$ cat src/rtl/vga_fb_pkg.sv
// Shared defaults, arbiter state type and index-width helper for the
// frame-buffer arbiter.
package vga_fb_pkg;

  localparam int FB_ADDR_W    = 15;
  localparam int FB_DATA_W    = 12;
  localparam int FB_NREQ      = 3;
  localparam int FB_MAX_BURST = 4;
  localparam int BURST_W      = 4;

  typedef enum logic {
    IDLE = 1'b0,
    OWN  = 1'b1
  } arb_state_t;

  // A requester index always needs at least one bit.
  function automatic int idx_w(input int n);
    return (n <= 2) ? 1 : $clog2(n);
  endfunction

endpackage

$ cat src/rtl/vga_fb_arbiter_rr_pick.sv
// Wrapped priority search: the first set request at or above ptr,
// wrapping from NREQ-1 back to 0.
module rr_pick #(
  parameter int NREQ  = 3,
  parameter int PTR_W = 2
) (
  input  logic [NREQ-1:0]  req,
  input  logic [PTR_W-1:0] ptr,
  output logic [NREQ-1:0]  winner,
  output logic             valid
);

  logic [PTR_W:0]   sum;
  logic [PTR_W-1:0] idx;

  always_comb begin
    winner = '0;
    valid  = 1'b0;
    sum    = '0;
    idx    = '0;
    for (int k = 0; k < NREQ; k++) begin
      sum = {1'b0, ptr} + (PTR_W+1)'(k);
      if (sum >= (PTR_W+1)'(NREQ)) sum = sum - (PTR_W+1)'(NREQ);
      idx = sum[PTR_W-1:0];
      if (!valid && req[idx]) begin
        winner[idx] = 1'b1;
        valid       = 1'b1;
      end
    end
  end

endmodule

$ cat src/rtl/vga_fb_arbiter.sv
// Single-port RGB444 frame-buffer arbiter: display reads always win, drawing
// writers share the remaining slots round-robin with a bounded burst.
module vga_fb_arbiter
  import vga_fb_pkg::*;
#(
  parameter int NREQ      = FB_NREQ,
  parameter int ADDR_W    = FB_ADDR_W,
  parameter int DATA_W    = FB_DATA_W,
  parameter int MAX_BURST = FB_MAX_BURST
) (
  input  logic                     clk,
  input  logic                     rst_n,
  input  logic                     rd_req,
  input  logic [ADDR_W-1:0]        rd_addr,
  output logic                     rd_valid,
  output logic [DATA_W-1:0]        rd_data,
  input  logic [NREQ-1:0]          req,
  input  logic [NREQ*ADDR_W-1:0]   req_addr,
  input  logic [NREQ*DATA_W-1:0]   req_data,
  output logic [NREQ-1:0]          gnt,
  output logic                     mem_en,
  output logic                     mem_we,
  output logic [ADDR_W-1:0]        mem_addr,
  output logic [DATA_W-1:0]        mem_wdata,
  input  logic [DATA_W-1:0]        mem_rdata,
  output logic                     dbg_state
);

  localparam int PTR_W = idx_w(NREQ);

  arb_state_t         state;
  logic [PTR_W-1:0]   owner;
  logic [PTR_W-1:0]   ptr;
  logic [BURST_W-1:0] burst_cnt;
  logic               rd_pend;

  logic               owner_keep;
  logic [PTR_W-1:0]   next_ptr;
  logic [PTR_W-1:0]   search_ptr;
  logic [NREQ-1:0]    pick_oh;
  logic               pick_valid;
  logic [PTR_W-1:0]   pick_idx;
  logic [ADDR_W-1:0]  sel_addr;
  logic [DATA_W-1:0]  sel_data;

  assign dbg_state = (state == OWN);

  assign owner_keep = (state == OWN) && req[owner] &&
                      (burst_cnt < BURST_W'(MAX_BURST));
  assign next_ptr   = (owner == PTR_W'(NREQ-1)) ? '0 : owner + 1'b1;
  // When ownership ends this cycle, search from owner+1 right away so the
  // next writer is granted without a bubble.
  assign search_ptr = (state == OWN) ? next_ptr : ptr;

  rr_pick #(
    .NREQ  (NREQ),
    .PTR_W (PTR_W)
  ) u_pick (
    .req    (req),
    .ptr    (search_ptr),
    .winner (pick_oh),
    .valid  (pick_valid)
  );

  always_comb begin
    pick_idx = '0;
    for (int i = 0; i < NREQ; i++)
      if (pick_oh[i]) pick_idx = PTR_W'(i);
  end

  // Handshake: a writer holds req/addr/data until gnt; the word transfers at
  // the edge where req[i] && gnt[i]. gnt is combinational, never without req.
  always_comb begin
    gnt = '0;
    if (rst_n && !rd_req) begin
      if (owner_keep)      gnt[owner] = 1'b1;
      else if (pick_valid) gnt = pick_oh;
    end
  end

  always_comb begin
    sel_addr = '0;
    sel_data = '0;
    for (int i = 0; i < NREQ; i++) begin
      if (gnt[i]) begin
        sel_addr = req_addr[i*ADDR_W +: ADDR_W];
        sel_data = req_data[i*DATA_W +: DATA_W];
      end
    end
  end

  always_ff @(posedge clk) begin
    if (!rst_n) begin
      state     <= IDLE;
      owner     <= '0;
      ptr       <= '0;
      burst_cnt <= '0;
      mem_en    <= 1'b0;
      mem_we    <= 1'b0;
      mem_addr  <= '0;
      mem_wdata <= '0;
      rd_pend   <= 1'b0;
      rd_valid  <= 1'b0;
      rd_data   <= '0;
    end else begin
      rd_pend  <= mem_en && !mem_we;
      rd_valid <= rd_pend;
      if (rd_pend) rd_data <= mem_rdata;

      if (rd_req) begin
        mem_en   <= 1'b1;
        mem_we   <= 1'b0;
        mem_addr <= rd_addr;
      end else if (|gnt) begin
        mem_en    <= 1'b1;
        mem_we    <= 1'b1;
        mem_addr  <= sel_addr;
        mem_wdata <= sel_data;
      end else begin
        mem_en <= 1'b0;
        mem_we <= 1'b0;
      end

      // Read cycles freeze ownership and the burst count.
      if (!rd_req) begin
        if (owner_keep) begin
          burst_cnt <= burst_cnt + 1'b1;
        end else begin
          if (state == OWN) ptr <= next_ptr;
          if (pick_valid) begin
            state     <= OWN;
            owner     <= pick_idx;
            burst_cnt <= BURST_W'(1);
          end else begin
            state     <= IDLE;
            burst_cnt <= '0;
          end
        end
      end
    end
  end

endmodule

$ cat config.mk
export PLATFORM = ihp-sg13g2
export DESIGN_NAME = vga_fb_arbiter
export DESIGN_NICKNAME = d
export VERILOG_FILES = /design/src/rtl/vga_fb_pkg.sv /design/src/rtl/vga_fb_arbiter_rr_pick.sv /design/src/rtl/vga_fb_arbiter.sv
export SDC_FILE = /design/constraint.sdc
export NUM_CORES = 1
export LEC_CHECK = 0
export BUFFER_PORTS_ARGS = -buffer_cell sg13g2_buf_4
export CORE_MARGIN = 20
export CORE_UTILIZATION = 30
export DETAILED_ROUTE_END_ITERATION = 8
export HOLD_SLACK_MARGIN = 0.08
export SLEW_MARGIN = 0
export SYNTH_ARGS = -nofsm -noshare
export SYNTH_HDL_FRONTEND = slang
export SYNTH_SLANG_ARGS = --single-unit
$ cat constraint.sdc
create_clock -name clk -period 1.5 [get_ports clk]
set_input_delay 0.15 -clock clk [delete_from_list [all_inputs] [get_ports clk]]
set_output_delay 0.15 -clock clk [all_outputs]
set_load 0.01 [all_outputs]
# After elaboration in Yosys (flattened, before gate mapping)
# Cells that the tools add are included.
dict set report word_totals {
  reg_bits 52
  input_bits 114
  out_inout_bits 46
  word_cells 101
}
dict set report op_classes {
  add_sub_neg 7
  n_lt_le_gt_ge 12
  eq_ne 1
  muxes 45
  n_bitwise 5
  n_reduce_logical 20
}
# op n
set ops {}
lappend ops {{$mux W15} 5}
lappend ops {{$mux W12} 3}
lappend ops {{$mux W3} 6}
lappend ops {{$mux W1} 16}
lappend ops {{$lt A2 B3 Y1 const B} 4}
lappend ops {{$mux W2} 6}
lappend ops {{$logic_and A1 B1 Y1} 10}
lappend ops {{$bmux W1 S2} 4}
lappend ops {{$demux W1 S2} 4}
lappend ops {{$ge A2 B1 Y1 const B} 4}
lappend ops {{$ge A3 B2 Y1 const B} 2}
lappend ops {{$or A3 B3 Y3} 2}
lappend ops {{$sub A2 B2 Y2 const B} 3}
lappend ops {{$add A4 B1 Y4 const B} 1}
lappend ops {{$logic_not A1 Y1} 4}
lappend ops {{$lt A4 B3 Y1 const B} 1}
lappend ops {{$mux W4} 1}
lappend ops {{$reduce_and A2 Y1} 2}
lappend ops {{$add A2 B1 Y3 const B} 1}
lappend ops {{$add A2 B2 Y3 const B} 1}
lappend ops {{$not A1 Y1} 3}
lappend ops {{$reduce_and A3 Y1} 1}
lappend ops {{$reduce_or A3 Y1} 1}
lappend ops {{$add A2 B1 Y2 const B} 1}
lappend ops {{other kinds (4)} 4}

# Longest topological paths before layout
# Gate-level depths: netlist (run 1).
dict set report depth {
  word_depth 22
  ltp_mapped 10
  depth_no_buf 7
}

# Hierarchy
# Synthesis (run 1) repeated with hierarchy kept, for this count alone.
dict set report hier_totals {
  hier_cells 318
  hier_area_um2 5088.9
}
# mod instances cells_per_inst area_per_inst_um2 seq_area_each_um2
set by_module_without_submodules {}
lappend by_module_without_submodules {vga_fb_arbiter 1 304 4969.1 2498.4}
lappend by_module_without_submodules {rr_pick 1 14 119.8 0.0}

# Worst setup path after synthesis (run 1)
# OpenSTA, ideal clock, no wires.
dict set report synth_path {
  path_type {flip-flop to flip-flop}
  start {register owner[0]}
  end {register mem_addr[0]}
  setup_ns 0.138
  arrival_time_ns 1.244
  t_required_ns 1.362
  slack_ns 0.118
  path_stages_with_launch 11
  n_path_buf 4
  period_less_slack_ns 1.382
  path_cell_list {dfrbpq_1 > buf_8 > mux2_2 > or2_1 > buf_8 > a221oi_1 > buf_2 > buf_8 > a21o_1 > a221oi_1 > a221oi_1}
}
dict set report synth_via {
  elab_chain_len 22
  word_cells_on_any_way 67
  classes_between {add/sub: 6; order compare: 11; eq/ne: 1; mux: 35; bitwise: 2; reduce/logical: 12}
}
# element line
set synth_rtl {}
lappend synth_rtl {{start: declaration} vga_fb_arbiter.sv:32} ;# logic [PTR_W-1:0] owner;
lappend synth_rtl {{start signal: assignment} vga_fb_arbiter.sv:132} ;# owner <= pick_idx;
lappend synth_rtl {{$add A2 B1 Y2 / $eq A2 B2 Y1 (equally long branches)} vga_fb_arbiter.sv:50} ;# assign next_ptr = (owner == PTR_W'(NREQ-1)) ? '0 : owner + 1'b1;
lappend synth_rtl {{$mux W2} vga_fb_arbiter.sv:50}
lappend synth_rtl {{$mux W2} n/a}
lappend synth_rtl {{$add A2 B1 Y3 (tied with other cells)} vga_fb_arbiter_rr_pick.sv:22} ;# sum = {1'b0, ptr} + (PTR_W+1)'(k);
lappend synth_rtl {{$ge A3 B2 Y1 (tied with other cells)} vga_fb_arbiter_rr_pick.sv:23} ;# if (sum >= (PTR_W+1)'(NREQ)) sum = sum - (PTR_W+1)'(NREQ);
lappend synth_rtl {{$mux W2 (tied with other cells)} vga_fb_arbiter_rr_pick.sv:23}
lappend synth_rtl {{$lt A2 B3 Y1 (not written as such) (tied with other cells)} vga_fb_arbiter_rr_pick.sv:26} ;# winner[idx] = 1'b1;
lappend synth_rtl {{$logic_and A1 B1 Y1 (not written as such) (tied with other cells)} vga_fb_arbiter_rr_pick.sv:26}
lappend synth_rtl {{(+4 left out)} n/a}
lappend synth_rtl {{$or A3 B3 Y3 (no line) / $logic_and A1 B1 Y1 (equally long branches)} n/a}
lappend synth_rtl {{$mux W3 / $mux W1 (equally long branches)} vga_fb_arbiter_rr_pick.sv:25} ;# if (!valid && req[idx]) begin
lappend synth_rtl {{$mux W3} vga_fb_arbiter.sv:77} ;# else if (pick_valid) gnt = pick_oh;
lappend synth_rtl {{$mux W3 *} vga_fb_arbiter.sv:76} ;# if (owner_keep) gnt[owner] = 1'b1;
lappend synth_rtl {{$mux W3 *} vga_fb_arbiter.sv:75} ;# if (rst_n && !rd_req) begin
lappend synth_rtl {{$mux W15 (3 in a row)} vga_fb_arbiter.sv:85} ;# if (gnt[i]) begin
lappend synth_rtl {{$mux W15} vga_fb_arbiter.sv:114} ;# end else if (|gnt) begin
lappend synth_rtl {{$mux W15} vga_fb_arbiter.sv:110} ;# if (rd_req) begin
lappend synth_rtl {{end signal: assignment} vga_fb_arbiter.sv:113} ;# mem_addr <= rd_addr;
lappend synth_rtl {{end signal: assignment} vga_fb_arbiter.sv:117} ;# mem_addr <= sel_addr;
lappend synth_rtl {{end: declaration} vga_fb_arbiter.sv:23} ;# output logic [ADDR_W-1:0] mem_addr,
# Every way passes the cells marked *; elsewhere a longest branch is shown, timed or not. The select of a mux whose other input is x is not followed.
# A chain may end at the register's enable or synchronous reset.

# Worst setup path after layout (run 1)
dict set report layout_path {
  start {register owner[0]}
  end {register mem_wdata[9]}
}
dict set report layout_via {
  elab_chain_len 20
  word_cells_on_any_way 65
  classes_between {add/sub: 6; order compare: 11; eq/ne: 1; mux: 33; bitwise: 2; reduce/logical: 12}
}
# element line
set layout_rtl {}
lappend layout_rtl {{$add A2 B1 Y2 / $eq A2 B2 Y1 (equally long branches)} vga_fb_arbiter.sv:50}
lappend layout_rtl {{$mux W2} vga_fb_arbiter.sv:50}
lappend layout_rtl {{$mux W2} n/a}
lappend layout_rtl {{$add A2 B1 Y3 (tied with other cells)} vga_fb_arbiter_rr_pick.sv:22}
lappend layout_rtl {{$ge A3 B2 Y1 (tied with other cells)} vga_fb_arbiter_rr_pick.sv:23}
lappend layout_rtl {{$mux W2 (tied with other cells)} vga_fb_arbiter_rr_pick.sv:23}
lappend layout_rtl {{$lt A2 B3 Y1 (not written as such) (tied with other cells)} vga_fb_arbiter_rr_pick.sv:26}
lappend layout_rtl {{$logic_and A1 B1 Y1 (not written as such) (tied with other cells)} vga_fb_arbiter_rr_pick.sv:26}
lappend layout_rtl {{(+2 left out)} n/a}
lappend layout_rtl {{$or A3 B3 Y3 (no line) / $mux W1 (equally long branches)} n/a}
lappend layout_rtl {{$mux W3 / $logic_not A1 Y1 (equally long branches)} vga_fb_arbiter_rr_pick.sv:25}
lappend layout_rtl {{$or A3 B3 Y3 (no line) / $logic_and A1 B1 Y1 (equally long branches)} n/a}
lappend layout_rtl {{$mux W3 / $mux W1 (equally long branches)} vga_fb_arbiter_rr_pick.sv:25}
lappend layout_rtl {{$mux W3} vga_fb_arbiter.sv:77}
lappend layout_rtl {{$mux W3 *} vga_fb_arbiter.sv:76}
lappend layout_rtl {{$mux W3 *} vga_fb_arbiter.sv:75}
lappend layout_rtl {{$mux W12 (3 in a row)} vga_fb_arbiter.sv:85}
lappend layout_rtl {{end signal: assignment} vga_fb_arbiter.sv:118} ;# mem_wdata <= sel_data;
lappend layout_rtl {{end: declaration} vga_fb_arbiter.sv:24} ;# output logic [DATA_W-1:0] mem_wdata,
# Marked as above.

==> metrics.txt, run 1 <==
# TYPE chip_impl_metric gauge
chip_impl_metric{name="cp.depth",unit=""} 10
chip_impl_metric{name="finalHoldViolCount",unit=""} 0
chip_impl_metric{name="final-setup-viol-count",unit=""} 12
chip_impl_metric{name="multi_input_area",unit="um^2"} 3400
chip_impl_metric{name="ys_warn_count",unit=""} 1
chip_impl_metric{name="synth_cells",unit=""} 433
chip_impl_info{name="crit_path_cell_chain",value="mux2_2 -> or2_2 -> buf_2 -> a22oi_1 -> o21ai_1 -> buf_1 -> nand3_1 -> buf_8 -> buf_8 -> a221oi_1"} 1
chip_impl_metric{name="clk_latency",unit="ns"} 0.18
chip_impl_metric{name="slew_headroom",unit="%"} 90.7
chip_impl_metric{name="buffer_and_inverter_count_on_the_worst_path",unit=""} 4
chip_impl_metric{name="drt_drc_violations_left",unit=""} 0
chip_impl_info{name="holdCritPathClass",value="primary input to register"} 1
chip_impl_metric{name="cts-root-to-sink-buffers",unit=""} 2
chip_impl_metric{name="n_fill_cell",unit=""} 1240
chip_impl_metric{name="die_area",unit="um^2"} 34900
chip_impl_metric{name="synth_seq_area_share",unit="%"} 38.6
chip_impl_metric{name="synth.top_cell.area_share",unit="%"} 38.6
chip_impl_metric{name="post-place-ws",unit="ns"} -0.0441
chip_impl_metric{name="post-route-cell-area",unit="um^2"} 10300
chip_impl_metric{name="synth.cell_area",unit="um^2"} 6470
chip_impl_info{name="clock_tree_from_tritoncts",value="built"} 1
chip_impl_info{name="failed_checks",value="negative setup slack"} 1
chip_impl_metric{name="seq_area",unit="um^2"} 2510
chip_impl_info{name="start_kind",value="register"} 1
chip_impl_metric{name="timing.critical_path.required",unit="ns"} 1.53
chip_impl_metric{name="number_of_design_rule_violations_left_by_the_first_detailed_router_iteration",unit=""} 269
chip_impl_metric{name="die_height",unit="um"} 187
chip_impl_metric{name="dp_hpwl",unit="um"} 16600
chip_impl_metric{name="pin_count_of_the_biggest_net_entering_global_routing",unit=""} 9
chip_impl_metric{name="cts.htree.levels",unit=""} 3
chip_impl_metric{name="fin_skew",unit="ns"} 0.00351
chip_impl_metric{name="via_count",unit=""} 4172
chip_impl_info{name="yosys_most_used_dff",value="dfrbpq_1"} 1
chip_impl_metric{name="placement.cell_area",unit="um^2"} 9280
chip_impl_info{name="cts_root_buffer",value="buf_8"} 1
chip_impl_info{name="timing.critical_path.slowest_stage_cell",value="dfrbpq_2"} 1
chip_impl_metric{name="fin_nets",unit=""} 845
chip_impl_info{name="grt_setup_unrepaired",value="yes"} 1
chip_impl_metric{name="syn_area_per_cell",unit="um^2"} 14.9
chip_impl_info{name="yosys-top-cells-count",value="a221oi_1 (56), dfrbpq_1 (51), a21o_1 (44), and2_1 (34), nand2_1 (32)"} 1
chip_impl_metric{name="initial_core_util",unit="%"} 30.8
chip_impl_metric{name="postRouteAntennaNets",unit=""} 0
chip_impl_info{name="yosys.area.top_type",value="dfrbpq_1"} 1
chip_impl_info{name="critPathMostFrequentCell",value="buf_8"} 1
chip_impl_metric{name="die_width",unit="um"} 187
chip_impl_metric{name="timing_max_transition_violations_final",unit=""} 0
chip_impl_metric{name="drive_above_1_share",unit="%"} 33.7
chip_impl_info{name="post_synth_main_area_contributors",value="dfrbpq_1 (39%), a221oi_1 (13%), a21o_1 (8.6%)"} 1
chip_impl_metric{name="layout_setup_ws",unit="ns"} -0.0498
chip_impl_metric{name="drv_fanout",unit=""} 0
chip_impl_metric{name="post_drt_wl_per_cell",unit="um"} 27.7
chip_impl_metric{name="vdd_drop_max",unit="uV"} 5260
chip_impl_metric{name="r2r_cells",unit=""} 10
chip_impl_metric{name="maxCapViolCount",unit=""} 0
chip_impl_metric{name="worst_setup_hold_path_clk_slew",unit="ns"} 0.03
chip_impl_metric{name="detail_route.vias_per_cell",unit=""} 5.68
chip_impl_metric{name="max_clock_freq",unit="MHz"} 645
chip_impl_info{name="timing_worst_setup_path_type",value="register to register"} 1
chip_impl_metric{name="floorplan.rows",unit=""} 38
chip_impl_metric{name="finalCritPeriodShare",unit="%"} 103
chip_impl_metric{name="floorplan.core_area",unit="um^2"} 21000
chip_impl_info{name="run_status",value="finished, violations left"} 1
chip_impl_metric{name="grt_pass1_vias",unit=""} 4188
chip_impl_metric{name="min_period",unit="ns"} 1.55
chip_impl_metric{name="cp.arrival",unit="ns"} 1.58
chip_impl_metric{name="placement.io_buffers",unit=""} 159
chip_impl_info{name="endpoint_kind",value="register"} 1
chip_impl_metric{name="pwr_density_cell",unit="nW/um^2"} 359
chip_impl_metric{name="overflow_after_grt",unit=""} 0
chip_impl_metric{name="gr_util_all_layers",unit="%"} 7.44
chip_impl_metric{name="leakage",unit="nW"} 753
chip_impl_metric{name="num_io_pins",unit=""} 160
chip_impl_metric{name="grt_antenna_before_repair",unit=""} 0
chip_impl_metric{name="cp_slowest_stage_delay",unit="ns"} 0.21
chip_impl_metric{name="taps",unit=""} 0
chip_impl_metric{name="cts_sink_cnt",unit=""} 51
chip_impl_metric{name="synth-seq-cells",unit=""} 51
chip_impl_metric{name="place.gp.congestion",unit=""} 0.610
chip_impl_metric{name="antenna-diode-count",unit=""} 0
chip_impl_metric{name="grt_pass1_wl",unit="um"} 29000
chip_impl_metric{name="area_delta_synth_final",unit="%"} 58.7
chip_impl_metric{name="hold_depth",unit=""} 3
chip_impl_metric{name="setup-tns-final",unit="ns"} -0.193
chip_impl_metric{name="ys_types",unit=""} 30
chip_impl_info{name="path_delay_family",value="compound AO/OA/AOI/OAI gates"} 1
chip_impl_metric{name="worstMarginPinSlew",unit="ns"} 0.234
chip_impl_info{name="most_frequent_cell_after_synthesis",value="a221oi_1"} 1
chip_impl_metric{name="route.final.wire_length",unit="um"} 20300
chip_impl_metric{name="cts_hold_buffers",unit=""} 0
chip_impl_metric{name="drt_first_pass_iters",unit=""} 5
chip_impl_metric{name="critical_path_peak_fanout",unit=""} 7
chip_impl_metric{name="numCtsBuffers",unit=""} 9
-- cell type report --
type | instances | area share [%]
Timing Repair Buffer | 285 | 35.2
Multi-Input combinational cell | 309 | 33.1
Sequential cell | 51 | 24.4
Tie cell | 51 | 3.61
Clock buffer | 9 | 2.07
Inverter | 24 | 1.38
Clock inverter | 5 | 0.265
-- cell families after synthesis --
group                  after synthesis  share of synthesized area [%]
muxes                                2                          0.589
DFF                                 51                           38.6
buffers and inverters               72                           10.6
other                                1                          0.112
and+or+nand+nor                    159                           21.7
AOI/OAI and AO/OA                  148                           28.4
-- worst reg2reg max path, stage delays in order, from the launching register on --
cell and delay (ns):
dfrbpq_2 0.21, mux2_2 0.16, or2_2 0.10, buf_2 0.08, a22oi_1 0.08, o21ai_1 0.21
buf_1 0.12, nand3_1 0.10, buf_8 0.12, buf_8 0.08, a221oi_1 0.16
-- final timing paths --
path | from | end | slack (ns)
hold reg to reg | mem_we$_SDFF_PP0_ | rd_pend$_SDFF_PN0_ | 0.27
hold / removal | mem_rdata[8] | rd_data[8]$_SDFFE_PN0P_ | 0.15
setup reg to reg | owner[0]$_SDFFE_PN0P_ | mem_wdata[9]$_SDFFE_PN0P_ | -0.05
setup / recovery | owner[0]$_SDFFE_PN0P_ | mem_wdata[9]$_SDFFE_PN0P_ | -0.05
-- power by group --
group          switching [W]  internal (W)
combinational       0.000371      0.000484
clock               0.000357      0.000452
sequential         0.0000454       0.00197
-- repair_timing --
action                     4_1_cts  5_1_grt
setup buffers                   13       38
pin swaps                        6       36
setup endpoints to repair       25       31
resized for setup               19       43
-- sequential cells by signal, summed over array words and instances (netlist names) --
| name | flops |
|---|---|
| ptr | 2 |
| mem_addr | 15 |
| dbg_state | 1 |
| mem_wdata | 12 |
| burst_cnt | 3 |
| rd_pend | 1 |
| rd_data | 12 |
| mem_en | 1 |
| mem_we | 1 |
| rd_valid | 1 |
| owner | 2 |
-- layer usage --
metal	routed length (um)	GRT usage (%)	up-vias
Metal1	-	-	2157
Metal2	10500	18.0	1890
Metal3	9110	12.2	125
Metal4	697	0.130	0
Metal5	0	0	-
-- through the flow --
| step | hold slack [ns] | instances | total power (W) | utilization, % |
|---|---|---|---|---|
| finish | 0.150 | 734 | 0.00368 | 48.8 |
| global route | 0.141 | 734 | 0.00383 | 48.8 |
| CTS | 0.138 | 697 | 0.00362 | 46.3 |
| detailed placement | 0.265 | 670 | 0.00278 | 44.1 |
| global placement | 0.275 | 670 | 0.00276 | 44.1 |
| floorplan | 0.256 | 483 | 0.00238 | - |
-- layout by cell type, fill, tap and decap left out, types with 4 or more instances in the layout --
cell type,synthesis,routed
a21o_1,44,44
a21oi_1,31,28
a21oi_2,3,6
a221oi_1,56,56
a22oi_1,7,7
and2_1,34,33
buf_1,24,79
buf_2,8,26
buf_4,9,164
buf_8,7,23
dfrbpq_1,51,47
dfrbpq_2,0,4
inv_1,22,27
nand2_1,32,32
nand2b_1,17,17
nor2_1,24,23
nor2b_2,1,4
nor3_1,21,20
nor4_1,12,5
nor4_2,1,8
o21ai_1,7,7
tiehi,1,51
(Power assumes the default switching activity.)
==> run 2, diff against run 1 <==
Settings changed: GPL_ROUTABILITY_DRIVEN from default to 0, PLACE_DENSITY from default to 0.56, SYNTH_HIERARCHICAL from default to 1.
==> run 2 against run 1 <==
  * The run still ends with negative setup slack unresolved
  * Combinational power shrank 10%
  * Sequential share of layout area rose by 3.1 points
  * Design area down 12%
  * Setup slack got worse by 0.34 ns
  * First-iteration DRC count down 51%
  * Clock-buffer cell count is 2 higher
  * Total power shrank 9.2%
  * Critical path type unchanged
==> metrics.txt, run 2 <==
# TYPE chip_impl_metric gauge
chip_impl_info{name="run_status",value="finished, violations left"} 1
chip_impl_info{name="failed_checks",value="negative setup slack"} 1
chip_impl_info{name="yosys-top-cells-count",value="dfrbpq_1 (51), a21oi_1 (43), a221oi_1 (34), o21ai_1 (27), inv_1 (24)"} 1
chip_impl_metric{name="overflow_after_grt",unit=""} 0
chip_impl_metric{name="taps",unit=""} 0
chip_impl_info{name="clock_tree_from_tritoncts",value="built"} 1
chip_impl_info{name="largest-register",value="mem_addr"} 1
chip_impl_metric{name="grt_antenna_before_repair",unit=""} 0
chip_impl_metric{name="post-layout-total-power",unit="W"} 0.00334
chip_impl_metric{name="synth_seq_area_share",unit="%"} 49.1
chip_impl_metric{name="cts.htree.levels",unit=""} 3
chip_impl_metric{name="min_period",unit="ns"} 1.89
chip_impl_metric{name="seq_area",unit="um^2"} 2500
chip_impl_metric{name="timing.critical_path.required",unit="ns"} 1.59
chip_impl_metric{name="post_drt_wl_per_cell",unit="um"} 26.1
chip_impl_metric{name="grt_pass1_wl",unit="um"} 24300
chip_impl_metric{name="number_of_design_rule_violations_left_by_the_first_detailed_router_iteration",unit=""} 132
chip_impl_metric{name="route.final.wire_length",unit="um"} 16000
chip_impl_metric{name="n_fill_cell",unit=""} 906
chip_impl_metric{name="initial_core_util",unit="%"} 31.4
chip_impl_metric{name="ys_types",unit=""} 26
chip_impl_metric{name="finalHoldViolCount",unit=""} 0
chip_impl_metric{name="antenna-diode-count",unit=""} 0
chip_impl_info{name="yosys_most_used_dff",value="dfrbpq_1"} 1
chip_impl_metric{name="detail_route.vias_per_cell",unit=""} 5.26
chip_impl_metric{name="floorplan.rows",unit=""} 33
chip_impl_metric{name="ys_warn_count",unit=""} 4
chip_impl_metric{name="grt_pass1_vias",unit=""} 3460
chip_impl_metric{name="maxCapViolCount",unit=""} 0
chip_impl_metric{name="postRouteAntennaNets",unit=""} 0
chip_impl_metric{name="post_layout_nonfiller_instances",unit=""} 613
chip_impl_metric{name="vdd_drop_max",unit="uV"} 6560
chip_impl_metric{name="gr_util_all_layers",unit="%"} 7.48
chip_impl_metric{name="final-setup-viol-count",unit=""} 32
chip_impl_info{name="grt_setup_unrepaired",value="yes"} 1
chip_impl_info{name="most_frequent_cells_in_the_layout",value="buf_4 (170), buf_1 (53), tiehi (51), dfrbpq_1 (49)"} 1
chip_impl_metric{name="dp_hpwl",unit="um"} 13100
chip_impl_metric{name="cts-root-to-sink-buffers",unit=""} 2
chip_impl_info{name="post_synth_main_area_contributors",value="dfrbpq_1 (49%), a221oi_1 (9.7%), a21oi_1 (7.7%)"} 1
chip_impl_metric{name="fin_nets",unit=""} 722
chip_impl_metric{name="timing.hold.ws",unit="ns"} 0.0976
chip_impl_metric{name="leakage",unit="nW"} 527
chip_impl_metric{name="worst_setup_hold_path_clk_slew",unit="ns"} 0.05
chip_impl_metric{name="die_height",unit="um"} 170
chip_impl_info{name="timing_worst_setup_path_type",value="register to register"} 1
chip_impl_metric{name="max_clock_freq",unit="MHz"} 528
chip_impl_metric{name="synth_cells",unit=""} 318
chip_impl_metric{name="area_delta_synth_final",unit="%"} 78.4
chip_impl_info{name="holdCritPathClass",value="primary input to register"} 1
chip_impl_metric{name="synth.top_cell.area_share",unit="%"} 49.1
chip_impl_metric{name="cp.arrival",unit="ns"} 1.98
chip_impl_metric{name="numCtsBuffers",unit=""} 9
chip_impl_metric{name="finalCritPeriodShare",unit="%"} 126
chip_impl_metric{name="synth-seq-cells",unit=""} 51
chip_impl_metric{name="timing_max_transition_violations_final",unit=""} 0
chip_impl_info{name="cts_root_buffer",value="buf_4"} 1
chip_impl_metric{name="pin_count_of_the_biggest_net_entering_global_routing",unit=""} 9
chip_impl_metric{name="placement.io_buffers",unit=""} 159
chip_impl_metric{name="critical_path_peak_fanout",unit=""} 5
chip_impl_info{name="layout_commonest_cell",value="buf_4"} 1
chip_impl_metric{name="num_io_pins",unit=""} 160
chip_impl_metric{name="slew_headroom",unit="%"} 90.7
chip_impl_info{name="yosys.area.top_type",value="dfrbpq_1"} 1
chip_impl_metric{name="via_count",unit=""} 3227
chip_impl_metric{name="drt_first_pass_iters",unit=""} 4
chip_impl_metric{name="synth.cell_area",unit="um^2"} 5090
chip_impl_metric{name="setup-tns-final",unit="ns"} -9.35
chip_impl_metric{name="drv_fanout",unit=""} 0
chip_impl_metric{name="multi_input_area",unit="um^2"} 2320
chip_impl_metric{name="syn_area_per_cell",unit="um^2"} 16.0
chip_impl_info{name="most_frequent_cell_after_synthesis",value="dfrbpq_1"} 1
chip_impl_info{name="start_kind",value="register"} 1
chip_impl_metric{name="clk_latency",unit="ns"} 0.24
chip_impl_metric{name="fin_skew",unit="ns"} 0.00971
chip_impl_info{name="endpoint_kind",value="register"} 1
chip_impl_metric{name="post-place-ws",unit="ns"} -0.347
chip_impl_metric{name="worstMarginPinSlew",unit="ns"} 0.234
chip_impl_metric{name="die_width",unit="um"} 170
chip_impl_metric{name="numPlacedInstances",unit=""} 563
chip_impl_metric{name="floorplan.core_area",unit="um^2"} 16200
chip_impl_metric{name="drive_above_1_share",unit="%"} 36.7
chip_impl_metric{name="pwr_density_cell",unit="nW/um^2"} 368
chip_impl_metric{name="layout_setup_ws",unit="ns"} -0.392
chip_impl_metric{name="number_of_flip_flops_in_the_largest_register",unit=""} 15
chip_impl_metric{name="reg2reg_setup_slack",unit="ns"} -0.39
chip_impl_metric{name="drt_drc_violations_left",unit=""} 0
chip_impl_metric{name="die_area",unit="um^2"} 29000
chip_impl_metric{name="cts_sink_cnt",unit=""} 51
chip_impl_info{name="largestRegisters",value="mem_addr: 15 flops, mem_wdata: 12 flops, rd_data: 12 flops"} 1
-- run 2: path summary, 6_finish.rpt --
kind	start	cells after the start	end
worst max-delay path	owner[0]$_SDFFE_PN0P_	15	mem_addr[2]$_SDFFE_PN0P_
worst min-delay path	mem_rdata[4]	3	rd_data[4]$_SDFFE_PN0P_
worst max register to register	owner[0]$_SDFFE_PN0P_	15	mem_addr[2]$_SDFFE_PN0P_
worst min register to register	mem_we$_SDFF_PP0_	1	rd_pend$_SDFF_PN0_
-- run 2: critical path, cell delays in order, from the launching register on --
cell and delay, ns:
dfrbpq_2 0.19, nor2b_2 0.10, mux2_1 0.12, buf_2 0.09
nor2b_2 0.04, buf_1 0.06, o21ai_1 0.10, a21oi_2 0.08
or2_1 0.12, and3_1 0.09, a221oi_1 0.15, and3_2 0.26
buf_2 0.12, buf_8 0.07, a21oi_2 0.02, a221oi_1 0.13
-- run 2: area by class of cell --
type | count | share of cell area (%)
tie | 51 | 4.08
clock buffer | 11 | 1.60
sequential | 51 | 27.6
multi-input combinational | 218 | 25.5
timing repair buffer | 253 | 39.4
clock inverter | 5 | 0.300
inverter | 24 | 1.50
-- run 2: cells by family (layout without fill, tap and decap cells) --
family,Yosys count,count (layout),synth area share [%]
AOI/OAI and AO/OA,120,120,25.7
and+or+nand+nor,93,93,16.6
DFF,51,51,49.1
buffers and inverters,48,293,6.67
muxes,5,5,1.78
other,1,51,0.143
-- run 2: repair_timing --
| action | 4_1_cts | 5_1_grt |
|---|---|---|
| gates resized for setup | 44 | 7 |
| hold endpoints to repair | 7 | 3 |
| pin swaps | 28 | 6 |
| setup buffers | 20 | 10 |
| hold buffers | 7 | 3 |
| endpoints found under the setup margin | 32 | 34 |
-- run 2: where the power goes --
group	internal (W)	total [W]	switching (W)
clock network	0.000247	0.000564	0.000317
registers	0.00197	0.00201	0.0000397
logic	0.000466	0.000768	0.000302
total	0.00268	0.00334	0.000658
-- run 2: through the flow --
stage	util [%]	instance area, um^2
6_report	56.0	9080
5_1_grt	56.0	9080
4_1_cts	54.9	8910
3_5_place_dp	50.5	8200
3_3_place_gp	50.5	8200
2_1_floorplan	-	5580
-- run 2: per-layer routing --
| layer | vias to the layer above | wire length, um | GRT usage [%] |
|---|---|---|---|
| Metal2 | 1446 | 8680 | 18.9 |
| Metal5 | - | 0 | 0 |
| Metal4 | 0 | 221 | 0 |
| Metal1 | 1731 | - | - |
| Metal3 | 50 | 7090 | 11.9 |
==> run 3, diff against run 2 <==
Settings changed: CELL_PAD_IN_SITES_DETAIL_PLACEMENT from default to 1, CELL_PAD_IN_SITES_GLOBAL_PLACEMENT from default to 2, CORE_UTILIZATION 30 to 28, PLACE_DENSITY 0.56 to 0.81.
==> run 3 against run 2 <==
  * The run still ends with negative setup slack unresolved
  * Setup slack gained 0.067 ns
  * Combinational power shrank 1%
  * Register-to-register slack gained 0.07 ns
  * Sequential power is essentially flat
  * Design area shrank 2.0%
  * Non-clock buffer count shrank 8
  * Critical endpoint is now mem_addr[0]$_SDFFE_PN0P_
==> metrics.txt, run 3 (same netlist as run 2, synthesis figures left out) <==
# TYPE chip_impl_metric gauge
chip_impl_info{name="run_status",value="finished, violations left"} 1
chip_impl_info{name="failed_checks",value="negative setup slack"} 1
chip_impl_info{name="critPathMostFrequentCell",value="a221oi_1"} 1
chip_impl_metric{name="placement.io_buffers",unit=""} 159
chip_impl_metric{name="area_delta_synth_final",unit="%"} 74.9
chip_impl_metric{name="initial_core_util",unit="%"} 29.5
chip_impl_info{name="endpoint_kind",value="register"} 1
chip_impl_metric{name="cp.depth",unit=""} 13
chip_impl_metric{name="worst_setup_hold_path_clk_slew",unit="ns"} 0.05
chip_impl_metric{name="gr_util_all_layers",unit="%"} 7.44
chip_impl_metric{name="drt_drc_violations_left",unit=""} 0
chip_impl_metric{name="worstMarginPinSlew",unit="ns"} 0.214
chip_impl_metric{name="die_width",unit="um"} 175
chip_impl_metric{name="overflow_after_grt",unit=""} 0
chip_impl_metric{name="taps",unit=""} 0
chip_impl_metric{name="final_core_util",unit="%"} 51.5
chip_impl_metric{name="detail_route.vias_per_cell",unit=""} 5.30
chip_impl_metric{name="post-layout-total-power",unit="W"} 0.00332
chip_impl_metric{name="pin_count_of_the_biggest_net_entering_global_routing",unit=""} 9
chip_impl_metric{name="grt_pass1_vias",unit=""} 3575
chip_impl_metric{name="number_of_design_rule_violations_left_by_the_first_detailed_router_iteration",unit=""} 119
chip_impl_metric{name="internal_power",unit="W"} 0.00266
chip_impl_metric{name="max_clock_freq",unit="MHz"} 548
chip_impl_metric{name="slew_headroom",unit="%"} 91.4
chip_impl_metric{name="grt_pass1_wl",unit="um"} 25700
chip_impl_metric{name="finalCritPeriodShare",unit="%"} 122
chip_impl_metric{name="num_io_pins",unit=""} 160
chip_impl_info{name="most_frequent_cells_in_the_layout",value="buf_4 (171), tiehi (51), dfrbpq_1 (48), buf_1 (43)"} 1
chip_impl_metric{name="switching_share",unit="%"} 19.8
chip_impl_metric{name="maxCapViolCount",unit=""} 0
chip_impl_metric{name="pwr_density_cell",unit="nW/um^2"} 373
chip_impl_metric{name="min_period",unit="ns"} 1.83
chip_impl_metric{name="grt_antenna_before_repair",unit=""} 0
chip_impl_metric{name="final-setup-viol-count",unit=""} 33
chip_impl_metric{name="drv_fanout",unit=""} 0
chip_impl_info{name="layout_commonest_cell",value="buf_4"} 1
chip_impl_metric{name="drt_first_pass_iters",unit=""} 4
chip_impl_metric{name="die_area",unit="um^2"} 30600
chip_impl_metric{name="cp_slowest_stage_delay",unit="ns"} 0.20
chip_impl_metric{name="number_of_flip_flops_in_the_largest_register",unit=""} 15
chip_impl_metric{name="numCtsBuffers",unit=""} 9
chip_impl_metric{name="power.clock.fraction",unit="%"} 16.4
chip_impl_metric{name="power_frac_seq",unit="%"} 60.7
chip_impl_metric{name="vdd_drop_max",unit="uV"} 7110
chip_impl_metric{name="die_height",unit="um"} 175
chip_impl_metric{name="timing.critical_path.required",unit="ns"} 1.60
chip_impl_info{name="timing.critical_path.slowest_stage_cell",value="a221oi_1"} 1
chip_impl_info{name="largest-register",value="mem_addr"} 1
chip_impl_metric{name="cts-root-to-sink-buffers",unit=""} 2
chip_impl_metric{name="timing_max_transition_violations_final",unit=""} 0
chip_impl_info{name="holdCritPathClass",value="primary input to register"} 1
chip_impl_info{name="grt_setup_unrepaired",value="yes"} 1
chip_impl_metric{name="fin_nets",unit=""} 714
chip_impl_info{name="crit_path_cell_chain",value="nor2b_2 -> mux2_1 -> and2_1 -> or2_1 -> a221oi_1 -> or2_1 -> nand3b_1 -> o21ai_1 -> buf_2 -> buf_2 -> buf_1 -> a221oi_1 -> a221oi_1"} 1
chip_impl_metric{name="floorplan.core_area",unit="um^2"} 17300
chip_impl_metric{name="buffer_and_inverter_count_on_the_worst_path",unit=""} 3
chip_impl_metric{name="leakage",unit="nW"} 540
chip_impl_info{name="cts_root_buffer",value="buf_4"} 1
chip_impl_metric{name="floorplan.rows",unit=""} 34
chip_impl_metric{name="hold_depth",unit=""} 3
chip_impl_info{name="path_delay_family",value="compound AO/OA/AOI/OAI gates"} 1
chip_impl_metric{name="finalHoldViolCount",unit=""} 0
chip_impl_metric{name="clk_latency",unit="ns"} 0.23
chip_impl_metric{name="cts.htree.levels",unit=""} 3
chip_impl_metric{name="cp.arrival",unit="ns"} 1.93
chip_impl_metric{name="drive_above_1_share",unit="%"} 36.2
chip_impl_metric{name="switching_power",unit="W"} 0.000656
chip_impl_metric{name="power_frac_comb",unit="%"} 22.9
chip_impl_info{name="clock_tree_from_tritoncts",value="built"} 1
chip_impl_metric{name="r2r_cells",unit=""} 13
chip_impl_info{name="largestRegisters",value="mem_addr: 15 flops, mem_wdata: 12 flops, rd_data: 12 flops"} 1
chip_impl_metric{name="layout_setup_ws",unit="ns"} -0.325
chip_impl_metric{name="postRouteAntennaNets",unit=""} 0
chip_impl_metric{name="via_count",unit=""} 3194
chip_impl_info{name="timing_worst_setup_path_type",value="register to register"} 1
chip_impl_metric{name="dp_hpwl",unit="um"} 14200
chip_impl_metric{name="fin_skew",unit="ns"} 0.00572
chip_impl_metric{name="antenna-diode-count",unit=""} 0
chip_impl_metric{name="post_drt_wl_per_cell",unit="um"} 28.4
chip_impl_info{name="start_kind",value="register"} 1
chip_impl_metric{name="cts_sink_cnt",unit=""} 51
chip_impl_metric{name="route.final.wire_length",unit="um"} 17100
chip_impl_metric{name="critical_path_peak_fanout",unit=""} 3
[run 3: worst paths after layout]
check,startpoint,endpoint,slack (ns)
setup / recovery,owner[0]$_SDFFE_PN0P_,mem_addr[0]$_SDFFE_PN0P_,-0.33
hold / removal,req_addr[22],mem_addr[7]$_SDFFE_PN0P_,0.13
setup reg to reg,owner[0]$_SDFFE_PN0P_,mem_addr[0]$_SDFFE_PN0P_,-0.33
hold reg to reg,mem_en$_SDFF_PN0_,rd_pend$_SDFF_PN0_,0.29
[run 3: metrics by stage]
stage	hold WS, ns	setup WS [ns]	std cells	TNS, ns	area [um^2]
final	0.127	-0.325	603	-8.36	8900
after global routing	0.104	-0.424	603	-11.13	8900
after CTS	0.0865	-0.253	595	-6.26	8700
after detailed placement	0.279	-0.239	563	-5.76	8180
after global placement	0.266	-0.196	563	-4.47	8180
after floorplan	0.256	-0.162	368	-3.90	5580
[run 3: cell type report]
class,count,area [um^2]
inverters,24,136
clock buffers,9,131
flip-flops and latches,51,2500
repair buffers,245,3430
multi-input cells,218,2310
fillers,1202,8370
clock inverters,5,27.2
tie cells,51,370
[run 3: metal layers]
layer / wire [um] / track usage (%) / up-vias
Metal2: 8450 / 16.6 / 1454
Metal4: 96 / 0.0588 / 0
Metal1: - / - / 1712
Metal3: 8570 / 13.4 / 28
Metal5: 0 / 0 / -
[run 3: worst min-delay path, cell delays in order]
cell      delay (ns)
buf_4           0.06
a21oi_2         0.05
a221oi_1        0.06
[run 3: power by group through the flow]
stage | registers, W | clock network (W) | logic, W
finish | 0.00201 | 0.000545 | 0.000758
global route | 0.00202 | 0.000623 | 0.000825
CTS | 0.00201 | 0.000573 | 0.000732
detailed placement | 0.00204 | 0 | 0.000672
global placement | 0.00204 | 0 | 0.000664
floorplan | 0.00205 | 0 | 0.000269
[run 3: repair_timing]
item / 4_1_cts / 5_1_grt
pin swaps: 43 / 19
cloned: 0 / 0
setup buffers: 9 / 4
endpoints found under the hold margin: 9 / 4
resized for setup: 18 / 18
hold buffers: 9 / 4
endpoints found under the setup margin: 32 / 32
